`src/rtl/mammal_intc.sv`:
```
// mammal_intc - prioritised interrupt controller for the mammal CPU.
//
// Collects up to NUM_SRC device requests. Each request is synchronised,
// latched into PENDING and qualified by MASK. The lowest-numbered enabled
// request is presented to the CPU on cpu_int. During the intack cycle the
// source index is driven onto the CPU read bus as the vector.
//
// Optional build macro: MAMMAL_INTC_EDGE_EN
//   defined   - pending[i] is set by a rising edge of the synchronised irq[i]
//               and holds until it is acknowledged or cleared by write-1.
//   undefined - pending[i] follows the synchronised irq[i] level every cycle.
//
// Ports
//   clk      in   single clock, all state on posedge
//   reset    in   synchronous, active-high
//   irq      in   [NUM_SRC] device requests, asynchronous to clk
//   address  in   [12] CPU word address
//   wr_data  in   [16] CPU write data
//   memwt    in   CPU write strobe
//   rd_data  out  [16] register readback, or vector while intack=1
//   rd_hit   out  rd_data overrides memory on the CPU data_in bus
//   cpu_int  out  interrupt request to the CPU (registered)
//   intack   in   interrupt acknowledge from the CPU
//
// Register map (word offset from MMIO_BASE)
//   +0 MASK    RW  enable bits [NUM_SRC-1:0]
//   +1 PENDING R / write-1-to-clear
//   +2 EOI     W   any write ends the in-service interrupt; reads 0
//   +3 STATUS  R   {insvc, 11'b0, idx[3:0]}
module mammal_intc #(
  parameter int          NUM_SRC   = 4,
  parameter logic [11:0] MMIO_BASE = 12'hFF0
) (
  input  logic               clk,
  input  logic               reset,
  input  logic [NUM_SRC-1:0] irq,
  input  logic [11:0]        address,
  input  logic [15:0]        wr_data,
  input  logic               memwt,
  output logic [15:0]        rd_data,
  output logic               rd_hit,
  output logic               cpu_int,
  input  logic               intack
);

  typedef enum logic [1:0] {
    S_IDLE   = 2'd0,
    S_ASSERT = 2'd1,
    S_INSVC  = 2'd2
  } state_t;

  state_t             state_q, state_d;
  logic [3:0]         idx_q, idx_d;
  logic [NUM_SRC-1:0] sync1_q, sync2_q;
  logic [NUM_SRC-1:0] mask_q, mask_d;
  logic [NUM_SRC-1:0] pending_q, pending_d;
  logic               cpu_int_q;

  logic [11:0]        offset;
  logic               in_range;
  logic [1:0]         reg_sel;
  logic               mask_wr, pend_wr, eoi_wr;
  logic               do_ack;
  logic [NUM_SRC-1:0] req;
  logic [3:0]         first_idx;
  logic               insvc;

  // Only the low NUM_SRC data bits carry register content.
  logic               unused_wr_data;
  assign unused_wr_data = ^wr_data;

  // Address decode: subtracting the base lets a single range test cover
  // all four registers.
  assign offset   = address - MMIO_BASE;
  assign in_range = (offset[11:2] == 10'd0);
  assign reg_sel  = offset[1:0];
  assign mask_wr  = memwt && in_range && (reg_sel == 2'd0);
  assign pend_wr  = memwt && in_range && (reg_sel == 2'd1);
  assign eoi_wr   = memwt && in_range && (reg_sel == 2'd2);

  assign do_ack   = (state_q == S_ASSERT) && intack;
  assign req      = pending_q & mask_q;
  assign insvc    = (state_q == S_ASSERT) || (state_q == S_INSVC);

  assign mask_d   = mask_wr ? wr_data[NUM_SRC-1:0] : mask_q;

  // Lowest set bit wins: scan from the top so lower indices overwrite.
  always_comb begin
    first_idx = 4'd0;
    for (int i = NUM_SRC - 1; i >= 0; i--) begin
      if (req[i]) first_idx = 4'(i);
    end
  end

`ifdef MAMMAL_INTC_EDGE_EN
  logic [NUM_SRC-1:0] sync3_q;
  logic [NUM_SRC-1:0] set_vec, clr_vec;

  always_comb begin
    set_vec = sync2_q & ~sync3_q;
    clr_vec = pend_wr ? wr_data[NUM_SRC-1:0] : '0;
    for (int i = 0; i < NUM_SRC; i++) begin
      if (do_ack && (idx_q == 4'(i))) clr_vec[i] = 1'b1;
    end
    // A new edge in the same cycle as a clear keeps the bit set.
    pending_d = (pending_q & ~clr_vec) | set_vec;
  end

  always_ff @(posedge clk) begin
    if (reset) sync3_q <= '0;
    else       sync3_q <= sync2_q;
  end
`else
  // Level mode: pending mirrors the synchronised request, so clears and
  // acknowledges have nothing to hold on to.
  logic unused_w1c;
  assign unused_w1c = pend_wr;

  always_comb begin
    pending_d = sync2_q;
  end
`endif

  always_comb begin
    state_d = state_q;
    idx_d   = idx_q;
    case (state_q)
      S_IDLE: begin
        if (|req) begin
          idx_d   = first_idx;
          state_d = S_ASSERT;
        end
      end
      // idx stays frozen here; a mask change cannot withdraw the request.
      S_ASSERT: begin
        if (intack) state_d = S_INSVC;
      end
      S_INSVC: begin
        if (eoi_wr) state_d = S_IDLE;
      end
      default: state_d = S_IDLE;
    endcase
  end

  always_ff @(posedge clk) begin
    if (reset) begin
      state_q   <= S_IDLE;
      idx_q     <= 4'd0;
      sync1_q   <= '0;
      sync2_q   <= '0;
      mask_q    <= '0;
      pending_q <= '0;
      cpu_int_q <= 1'b0;
    end else begin
      state_q   <= state_d;
      idx_q     <= idx_d;
      sync1_q   <= irq;
      sync2_q   <= sync1_q;
      mask_q    <= mask_d;
      pending_q <= pending_d;
      cpu_int_q <= (state_d == S_ASSERT);
    end
  end

  assign cpu_int = cpu_int_q;

  // Vector has priority over register reads; intack outside ASSERT reads 0.
  always_comb begin
    rd_hit  = intack || (in_range && !memwt);
    rd_data = 16'h0000;
    if (intack) begin
      if (state_q == S_ASSERT) rd_data = {12'h000, idx_q};
    end else if (in_range && !memwt) begin
      case (reg_sel)
        2'd0:    rd_data = 16'(mask_q);
        2'd1:    rd_data = 16'(pending_q);
        2'd3:    rd_data = {insvc, 11'h000, (insvc ? idx_q : 4'd0)};
        default: rd_data = 16'h0000;
      endcase
    end
  end

endmodule

```
`config.mk`:
```
export PLATFORM = asap7
export DESIGN_NAME = mammal_intc
export DESIGN_NICKNAME = d
export VERILOG_FILES = /design/src/rtl/mammal_intc.sv
export SDC_FILE = /design/constraint.sdc
export NUM_CORES = 1
export LEC_CHECK = 0
export ABC_CLOCK_PERIOD_IN_PS = 250
export BUFFER_PORTS_ARGS = -buffer_cell BUFx2_ASAP7_75t_R
export CAP_MARGIN = 20
export CORE_MARGIN = 1
export CORE_UTILIZATION = 47
export CORNER = TC
export DETAILED_ROUTE_END_ITERATION = 10
export HOLD_SLACK_MARGIN = 5.0
export PLACE_DENSITY = 0.85
export SYNTH_ARGS = -nofsm -noshare
export SYNTH_HDL_FRONTEND = slang
export SYNTH_SLANG_ARGS = --single-unit
```
`constraint.sdc`:
```
# times in ps, capacitances in fF
create_clock -name clk -period 250 [get_ports clk]
set_input_delay 0 -clock clk [delete_from_list [all_inputs] [get_ports clk]]
set_output_delay 0 -clock clk [all_outputs]
set_load 0.5 [all_outputs]
```
* After elaboration in Yosys (flattened, before gate mapping)
Cells that the tools add are included.
Cells by class: bitwise operators 1, reductions and logical operators 12, mux-type cells 13, add/subtract/negate cells 1, equality and inequality tests 6
Operators by type and width (count):
- $pmux 16 s3 | 1
- $mux 16 | 2
- $mux 4 | 5
- $sub 12x12->12 const B | 1
- $logic_not 10->1 | 1
- $mux 2 | 4
- $eq 2x1->1 const B | 3
- $eq 2x2->1 const B | 3
- $pmux 2 s3 | 1
- $and 4x4->4 | 1
- $logic_and 1x1->1 | 4
- $logic_not 2->1 | 2
- $reduce_or 4->1 | 1
- $logic_or 1x1->1 | 2
- $reduce_and 2->1 | 1
- $logic_not 1->1 | 1
Storage, ports and cells: output and inout port bits 18, register bits after elaboration 23, input port bits 36, logic and storage cells 40

* Logic depth before layout (Yosys ltp)
Gate-level depths: netlist of run 1.
depth in word-level cells 7, gate-level depth with buffers 5, mapped depth without buffers 4

* Worst setup path before layout of run 1
Ideal clock, no wire load.
path kind register to output, from register, netlist name cpu_int, to output port rd_data[0], data required time 250.0 ps, cell stages (with the launch flop) 5, path buffers 0, data arrival time 192.9 ps, path slack 57.1 ps, cell sequence DFFHQNx1 XOR2x2 AND4x1 AO33x2 AO32x2
RTL lines:
- end: declaration | line 40 | output logic [15:0] rd_data,

==> results of run 1 <==
## power by group through the flow
| stage | Clock (W) | Sequential, W | Combinational [W] |
|---|---|---|---|
| floorplan | 0 | 0.000101 | 0.0000125 |
| global placement | 0 | 0.000101 | 0.0000164 |
| detailed placement | 0 | 0.000101 | 0.0000167 |
| CTS | 0.0000441 | 0.0000969 | 0.0000224 |
| global route | 0.0000477 | 0.0000970 | 0.0000239 |
| finish | 0.0000440 | 0.0000969 | 0.0000226 |
## stage by stage
step	cell area (µm²)	TNS [ps]	worst slack [ps]	util [%]	power, W
after floorplan	14.87	0	57.09	-	0.0001135
after global placement	17.20	0	34.30	57.84	0.0001175
after detailed placement	17.20	0	30.49	57.84	0.0001178
after CTS	19.38	-14.22	-7.493	65.15	0.0001635
after global routing	19.38	-31.49	-16.14	65.15	0.0001686
final	19.38	-15.34	-7.674	65.15	0.0001635
## layer usage
layer  GRT usage (%)  part of all wire, %  up-vias
M3             13.28                   49       66
M4             2.804                   11       13
M2             12.48                   37      558
M5             1.689                  2.2        0
M6                 0                    0        0
M1                 -                    -      476
M7                 0                    0        -
## logic make-up (layout without fill, tap and decap cells)
kind of cell | count (synthesis) | after routing
simple gates | 44 | 44
buf+inv | 32 | 77
flops | 20 | 20
compound gates | 18 | 18
other cells | 1 | 11
xor+xnor | 1 | 1
## sequential cells by signal, indices dropped and copies added (netlist names)
| signal | flops |
|---|---|
| cpu_int | 1 |
| sync1_q | 4 |
| idx_q | 2 |
| state_q | 1 |
| pending_d | 4 |
| mask_q | 4 |
| pending_q | 4 |
## worst reg2reg max path: stages, from the launching register on
cell and delay [ps]:
DFFHQNx1 70, OA22x2 36, AO21x1 31, AO221x1 36, AOI21x1 13
## worst max path at each step
stage | endpoint | slack [ps] | cells past startpoint
2_1_floorplan | rd_data[0] | 57 | 4
3_3_place_gp | rd_data[1] | 34 | 5
3_5_place_dp | rd_data[0] | 30 | 5
4_1_cts | rd_data[0] | -7 | 5
5_1_grt | rd_data[0] | -16 | 5
6_report | rd_data[1] | -8 | 5
## cells in the mapped netlist (all sizes together)
| cell | instances |
|---|---|
| AND2 | 7 |
| AND3 | 1 |
| AND4 | 9 |
| AND5 | 1 |
| AO21 | 2 |
| AO221 | 1 |
| AO32 | 2 |
| AO33 | 1 |
| AOI21 | 2 |
| AOI211 | 4 |
| BUF | 14 |
| DFFHQN | 20 |
| INV | 18 |
| NAND2 | 8 |
| NAND3 | 1 |
| NOR2 | 11 |
| NOR3 | 1 |
| OA21 | 2 |
| OA211 | 2 |
| OA22 | 2 |
| OR2 | 1 |
| OR3 | 4 |
| TIELO | 1 |
| XOR2 | 1 |
## what timing repair did
| action | in CTS | in global routing |
|---|---|---|
| hold buffers | 23 | 0 |
| setup buffers | 2 | 0 |
| endpoints found under the hold margin | 20 | 0 |
| setup endpoints to repair | 2 | 2 |
| pin swaps | 5 | 0 |
| gates resized for setup | 2 | 0 |
## cells in the final DEF, fill, tap and decap left out, drive strengths merged
cell type,count
OA211,2
AND2,7
OR2,1
XOR2,1
AOI21,2
NAND3,1
NOR2,11
BUF,58
AND4,9
AND5,1
DFFHQN,20
NOR3,1
AO33,1
AO21,2
AO32,2
AO221,1
OR3,4
NAND2,8
INV,19
AND3,1
OA21,2
OA22,2
AOI211,4
TIELO,11
## cell type report
cell class | instances | area, µm²
clock buffers | 3 | 0.2187
clock inverters | 1 | 0.07290
fillers | 152 | 10.37
inverters | 18 | 0.7873
multi-input cells | 63 | 6.751
flip-flops and latches | 20 | 5.832
well taps | 40 | 1.166
tie cells | 11 | 0.4811
repair buffers | 55 | 4.068
==> flow_summary.json, run 1 <==
{
  "p_switching_w": 0.00004127,
  "drc": 0,
  "placed_cells": 182,
  "synth_xor_area_share_pct": 1.111,
  "ys_ff_latch": 20,
  "cp-start-kind": "flip-flop",
  "first_global_vias": 1166,
  "wl_m4_um": 30,
  "timing.rr.start": "mask_q[0]",
  "die-area_um2": 56.87,
  "worstHoldPathType": "in -> reg",
  "dr_wl_m3_um": 135,
  "cpMaxStageDelayCell": "DFFHQNx1",
  "crit_required_ps": 250,
  "holdPathEnd": "state_q[1]",
  "synth_area_leaders": "DFFHQNx1, BUFx2, NOR2x1",
  "p_clk_share_pct": 26.9,
  "cts_max_level": 1,
  "hold_depth": 4,
  "postRouteAntennaNets": 0,
  "routedWlPerCell_um": 1.308,
  "root_buffer": "BUFx2",
  "synth_adder_area_share_pct": 0,
  "drive_gt1_share_pct": 46.78,
  "post-route-period-util_pct": 103.1,
  "path_cells": "XOR2x2 > AND4x1 > AO33x2 > AO32x2 > BUFx3",
  "core_area_um2": 29.74,
  "end_kind": "output pin",
  "power_frac_comb_pct": 13.8,
  "nNetsFinal": 208,
  "rsz0062_at_grt": "yes",
  "crit_path_start": "cpu_int",
  "synthSimpleGateAreaFrac_pct": 29.09,
  "path_class": "reg -> out",
  "synth-compound-area-share_pct": 16.57,
  "violations": "setup timing",
  "power.density_mw_per_mm2": 8437,
  "ios": 54,
  "cap_violations": 0,
  "grt_pass1_wl_um": 470,
  "avgSynthCellArea_um2": 0.1244,
  "rows": 20,
  "insertion_delay_ps": 47,
  "regToRegEndpoint": "idx_q[0]",
  "holdCritStartpoint": "address[1]",
  "fp.dieW_um": 7.541,
  "drt-total-wl_um": 276,
  "holdWs_ps": 12.29,
  "slew_viol_final": 0,
  "via_per_inst": 5.275,
  "syn_to_final_growth_pct": 34.24,
  "cts_tree": "done",
  "firstDrtPassIters": 2,
  "worstPathMaxFanout": 2,
  "wl_m2_um": 103,
  "yosysSeqAreaShare_pct": 40.40,
  "track_usage_pct": 6.227,
  "setup_ws_ps": -7.674,
  "synth_top_area_share_pct": 40.40,
  "setup_viol": 2,
  "timing.fmax_mhz": 3881,
  "place_congestion": 0.4948,
  "hold_viol": 0,
  "p_int_w": 0.0001222,
  "clock_skew_ps": 4.944,
  "netlist_area_um2": 14.43,
  "syn_inst": 116,
  "drtIter0Drc": 19,
  "max_stage_delay_ps": 62,
  "initial_core_util_pct": 48.53,
  "synth_comb_area_leader": "simple AND/OR/NAND/NOR gates",
  "fin_cells": 211,
  "swShare_pct": 25.24,
  "reg2reg_depth": 4,
  "die_height_um": 7.541,
  "arrival_ps": 258,
  "worst_pin_slew_ps": 68.47,
  "p_leak_nw": 16.10,
  "grt_max_degree": 14,
  "ys.warnings.count": 1,
  "synth.distinct_cells": 25,
  "r2r_setup_slack_ps": 53,
  "yosys.area.top_type": "DFFHQNx1",
  "cts_buffers": 3,
  "seqPwrFrac_pct": 59.3,
  "status": "finished, violations left",
  "cp_top_family": "compound AO/OA/AOI/OAI gates",
  "max-vdd-ir-drop_v": 0.005060,
  "cts.sinks": 20,
  "clock_path_buffers": 2,
  "port_buffers": 30,
  "period_needed_ps": 257.7,
  "place_hpwl_um": 209.3,
  "diodes": 0,
  "route.vias.total": 1113,
  "grt_overflow": 0,
  "maxSlewHeadroom_pct": 78.60,
  "path_buf_inv": 1,
  "clk_pin_slew_ps": 38
}
No activity file was read; power rests on OpenSTA's default activity.
==> run 2, diff against run 1 <==
--- a/config.mk
+++ b/config.mk
@@ -8,12 +8,15 @@
 export ABC_CLOCK_PERIOD_IN_PS = 250
 export BUFFER_PORTS_ARGS = -buffer_cell BUFx2_ASAP7_75t_R
 export CAP_MARGIN = 20
+export CELL_PAD_IN_SITES_DETAIL_PLACEMENT = 1
+export CELL_PAD_IN_SITES_GLOBAL_PLACEMENT = 2
+export CORE_ASPECT_RATIO = 0.75
 export CORE_MARGIN = 1
-export CORE_UTILIZATION = 47
+export CORE_UTILIZATION = 27
 export CORNER = TC
 export DETAILED_ROUTE_END_ITERATION = 10
 export HOLD_SLACK_MARGIN = 5.0
-export PLACE_DENSITY = 0.85
+export PLACE_DENSITY = 0.84
 export SYNTH_ARGS = -nofsm -noshare
 export SYNTH_HDL_FRONTEND = slang
 export SYNTH_SLANG_ARGS = --single-unit
==> flow_summary.json, run 2 (same netlist as run 1, synthesis figures left out) <==
{
  "hold_depth": 5,
  "cts_tree": "done",
  "layout_commonest_cell": "BUFx2",
  "cpMaxStageDelayCell": "DFFHQNx1",
  "cts_buffers": 3,
  "maxSlewHeadroom_pct": 73.62,
  "place_congestion": 0.4952,
  "rows": 23,
  "reg2reg_depth": 4,
  "crit_path_start": "state_q[1]",
  "die_height_um": 8.332,
  "place_hpwl_um": 247.9,
  "dr_wl_m3_um": 135,
  "cts.sinks": 20,
  "wl_m2_um": 108,
  "seqPwrFrac_pct": 57.9,
  "syn_to_final_growth_pct": 35.76,
  "p_clk_share_pct": 28.5,
  "end_kind": "output pin",
  "root_buffer": "BUFx2",
  "arrival_ps": 255,
  "core_area_um2": 51.98,
  "route.vias.total": 1136,
  "wl_m4_um": 24,
  "postRouteAntennaNets": 0,
  "timing.rr.start": "mask_q[2]",
  "top_layer": "M5",
  "ios": 54,
  "routedWlPerCell_um": 1.392,
  "clock_skew_ps": 3.840,
  "hold_viol": 0,
  "p_leak_nw": 16.16,
  "clk_pin_slew_ps": 34,
  "crit_required_ps": 250,
  "drtIter0Drc": 20,
  "path_cells": "XOR2x2 > AND4x1 > AO33x2 > AO32x2 > BUFx3",
  "status": "finished, violations left",
  "slew_viol_final": 0,
  "setup_ws_ps": -5.195,
  "drt-total-wl_um": 302,
  "period_needed_ps": 255.2,
  "fillCellCount": 350,
  "fin_cells": 217,
  "worstPathMaxFanout": 2,
  "p_int_w": 0.0001278,
  "fp.dieW_um": 10.44,
  "grt_max_degree": 17,
  "via_per_inst": 5.235,
  "swShare_pct": 23.67,
  "most-common-layout-cells": "BUFx2, DFFHQNx1, INVx1, NOR2x1, TIELOx1",
  "insertion_delay_ps": 47,
  "grt_overflow": 0,
  "grt_pass1_wl_um": 499,
  "max_stage_delay_ps": 61,
  "violations": "setup timing",
  "multi_input_area_um2": 6.751,
  "max-vdd-ir-drop_v": 0.002329,
  "port_buffers": 30,
  "p_switching_w": 0.00003964,
  "worstHoldPathType": "in -> reg",
  "drive_gt1_share_pct": 46.78,
  "timing.fmax_mhz": 3919,
  "firstDrtPassIters": 2,
  "cts_max_level": 1,
  "diodes": 0,
  "drc": 0,
  "placed_cells": 189,
  "power_frac_comb_pct": 13.6,
  "setup_tns_ps": -9.439,
  "die-area_um2": 87.00,
  "post-route-period-util_pct": 102.1,
  "holdCritStartpoint": "wr_data[2]",
  "cp-start-kind": "flip-flop",
  "cap_violations": 0,
  "clock_path_buffers": 2,
  "rsz0062_at_grt": "yes",
  "nNetsFinal": 208,
  "track_usage_pct": 4.605,
  "initial_core_util_pct": 27.77,
  "worst_pin_slew_ps": 84.41,
  "first_global_vias": 1221,
  "seq_area_um2": 5.832,
  "power.density_mw_per_mm2": 8547,
  "path_class": "reg -> out",
  "setup_viol": 2
}
==> run 2: cell count changes in the layout (fill, tap and decap cells not counted), sizes merged <==
cell / delta
INV: -1
BUF: +1
==> run 2: power groups by stage <==
stage	clock network, W	logic (W)	registers, W
6_report	0.0000477	0.0000228	0.0000970
5_1_grt	0.0000525	0.0000242	0.0000970
4_1_cts	0.0000489	0.0000227	0.0000970
3_5_place_dp	0	0.0000170	0.000101
3_3_place_gp	0	0.0000166	0.000101
2_1_floorplan	0	0.0000125	0.000101
==> run 2: what timing repair did <==
action | CTS | global route
endpoints found under the setup margin | 2 | 2
pin swaps | 5 | 0
resized for setup | 2 | 0
setup buffers | 1 | 0
endpoints found under the hold margin | 20 | 0
hold buffers | 23 | 0
==> run 2: layout make-up <==
cell class	instances	area share (%)
Tap cell	46	6.845
Clock buffer	4	1.711
Sequential cell	20	29.76
Tie cell	11	2.455
Multi-Input combinational cell	63	34.45
Timing Repair Buffer	55	20.76
Inverter	18	4.018
==> run 2: worst paths after layout <==
kind	slack, ps	end
worst min register to register	45	pending_d[3]
worst max register to register	50	idx_q[0]
worst min-delay path	12	mask_q[2]
worst max-delay path	-5	rd_data[0]
==> run 2: worst max-delay path: cells and delay by family (launching register included) <==
kind,cells,cell delay (ps)
flip-flops,1,61
AO/OA/AOI/OAI,2,61
XOR/XNOR,1,38
AND/OR/NAND/NOR,1,32
buffers and inverters,1,17
==> run 2: routing by layer <==
layer / vias to the layer above / track usage, %
M1: 476 / -
M2: 572 / 7.988
M3: 57 / 9.101
M4: 31 / 2.025
M5: 0 / 3.694
M6: 0 / 0
M7: - / 0
==> run 2: through the flow <==
| step | total power, W | setup WS [ps] | utilization, % | area (µm²) | hold WS, ps |
|---|---|---|---|---|---|
| floorplan | 0.0001135 | 57.09 | - | 14.87 | 6.046 |
| global placement | 0.0001176 | 33.62 | 33.60 | 17.47 | 22.70 |
| detailed placement | 0.0001181 | 32.59 | 33.60 | 17.47 | 22.79 |
| CTS | 0.0001685 | -7.356 | 37.70 | 19.60 | 11.56 |
| global route | 0.0001737 | -15.50 | 37.70 | 19.60 | 11.24 |
| finish | 0.0001675 | -5.195 | 37.70 | 19.60 | 12.36 |
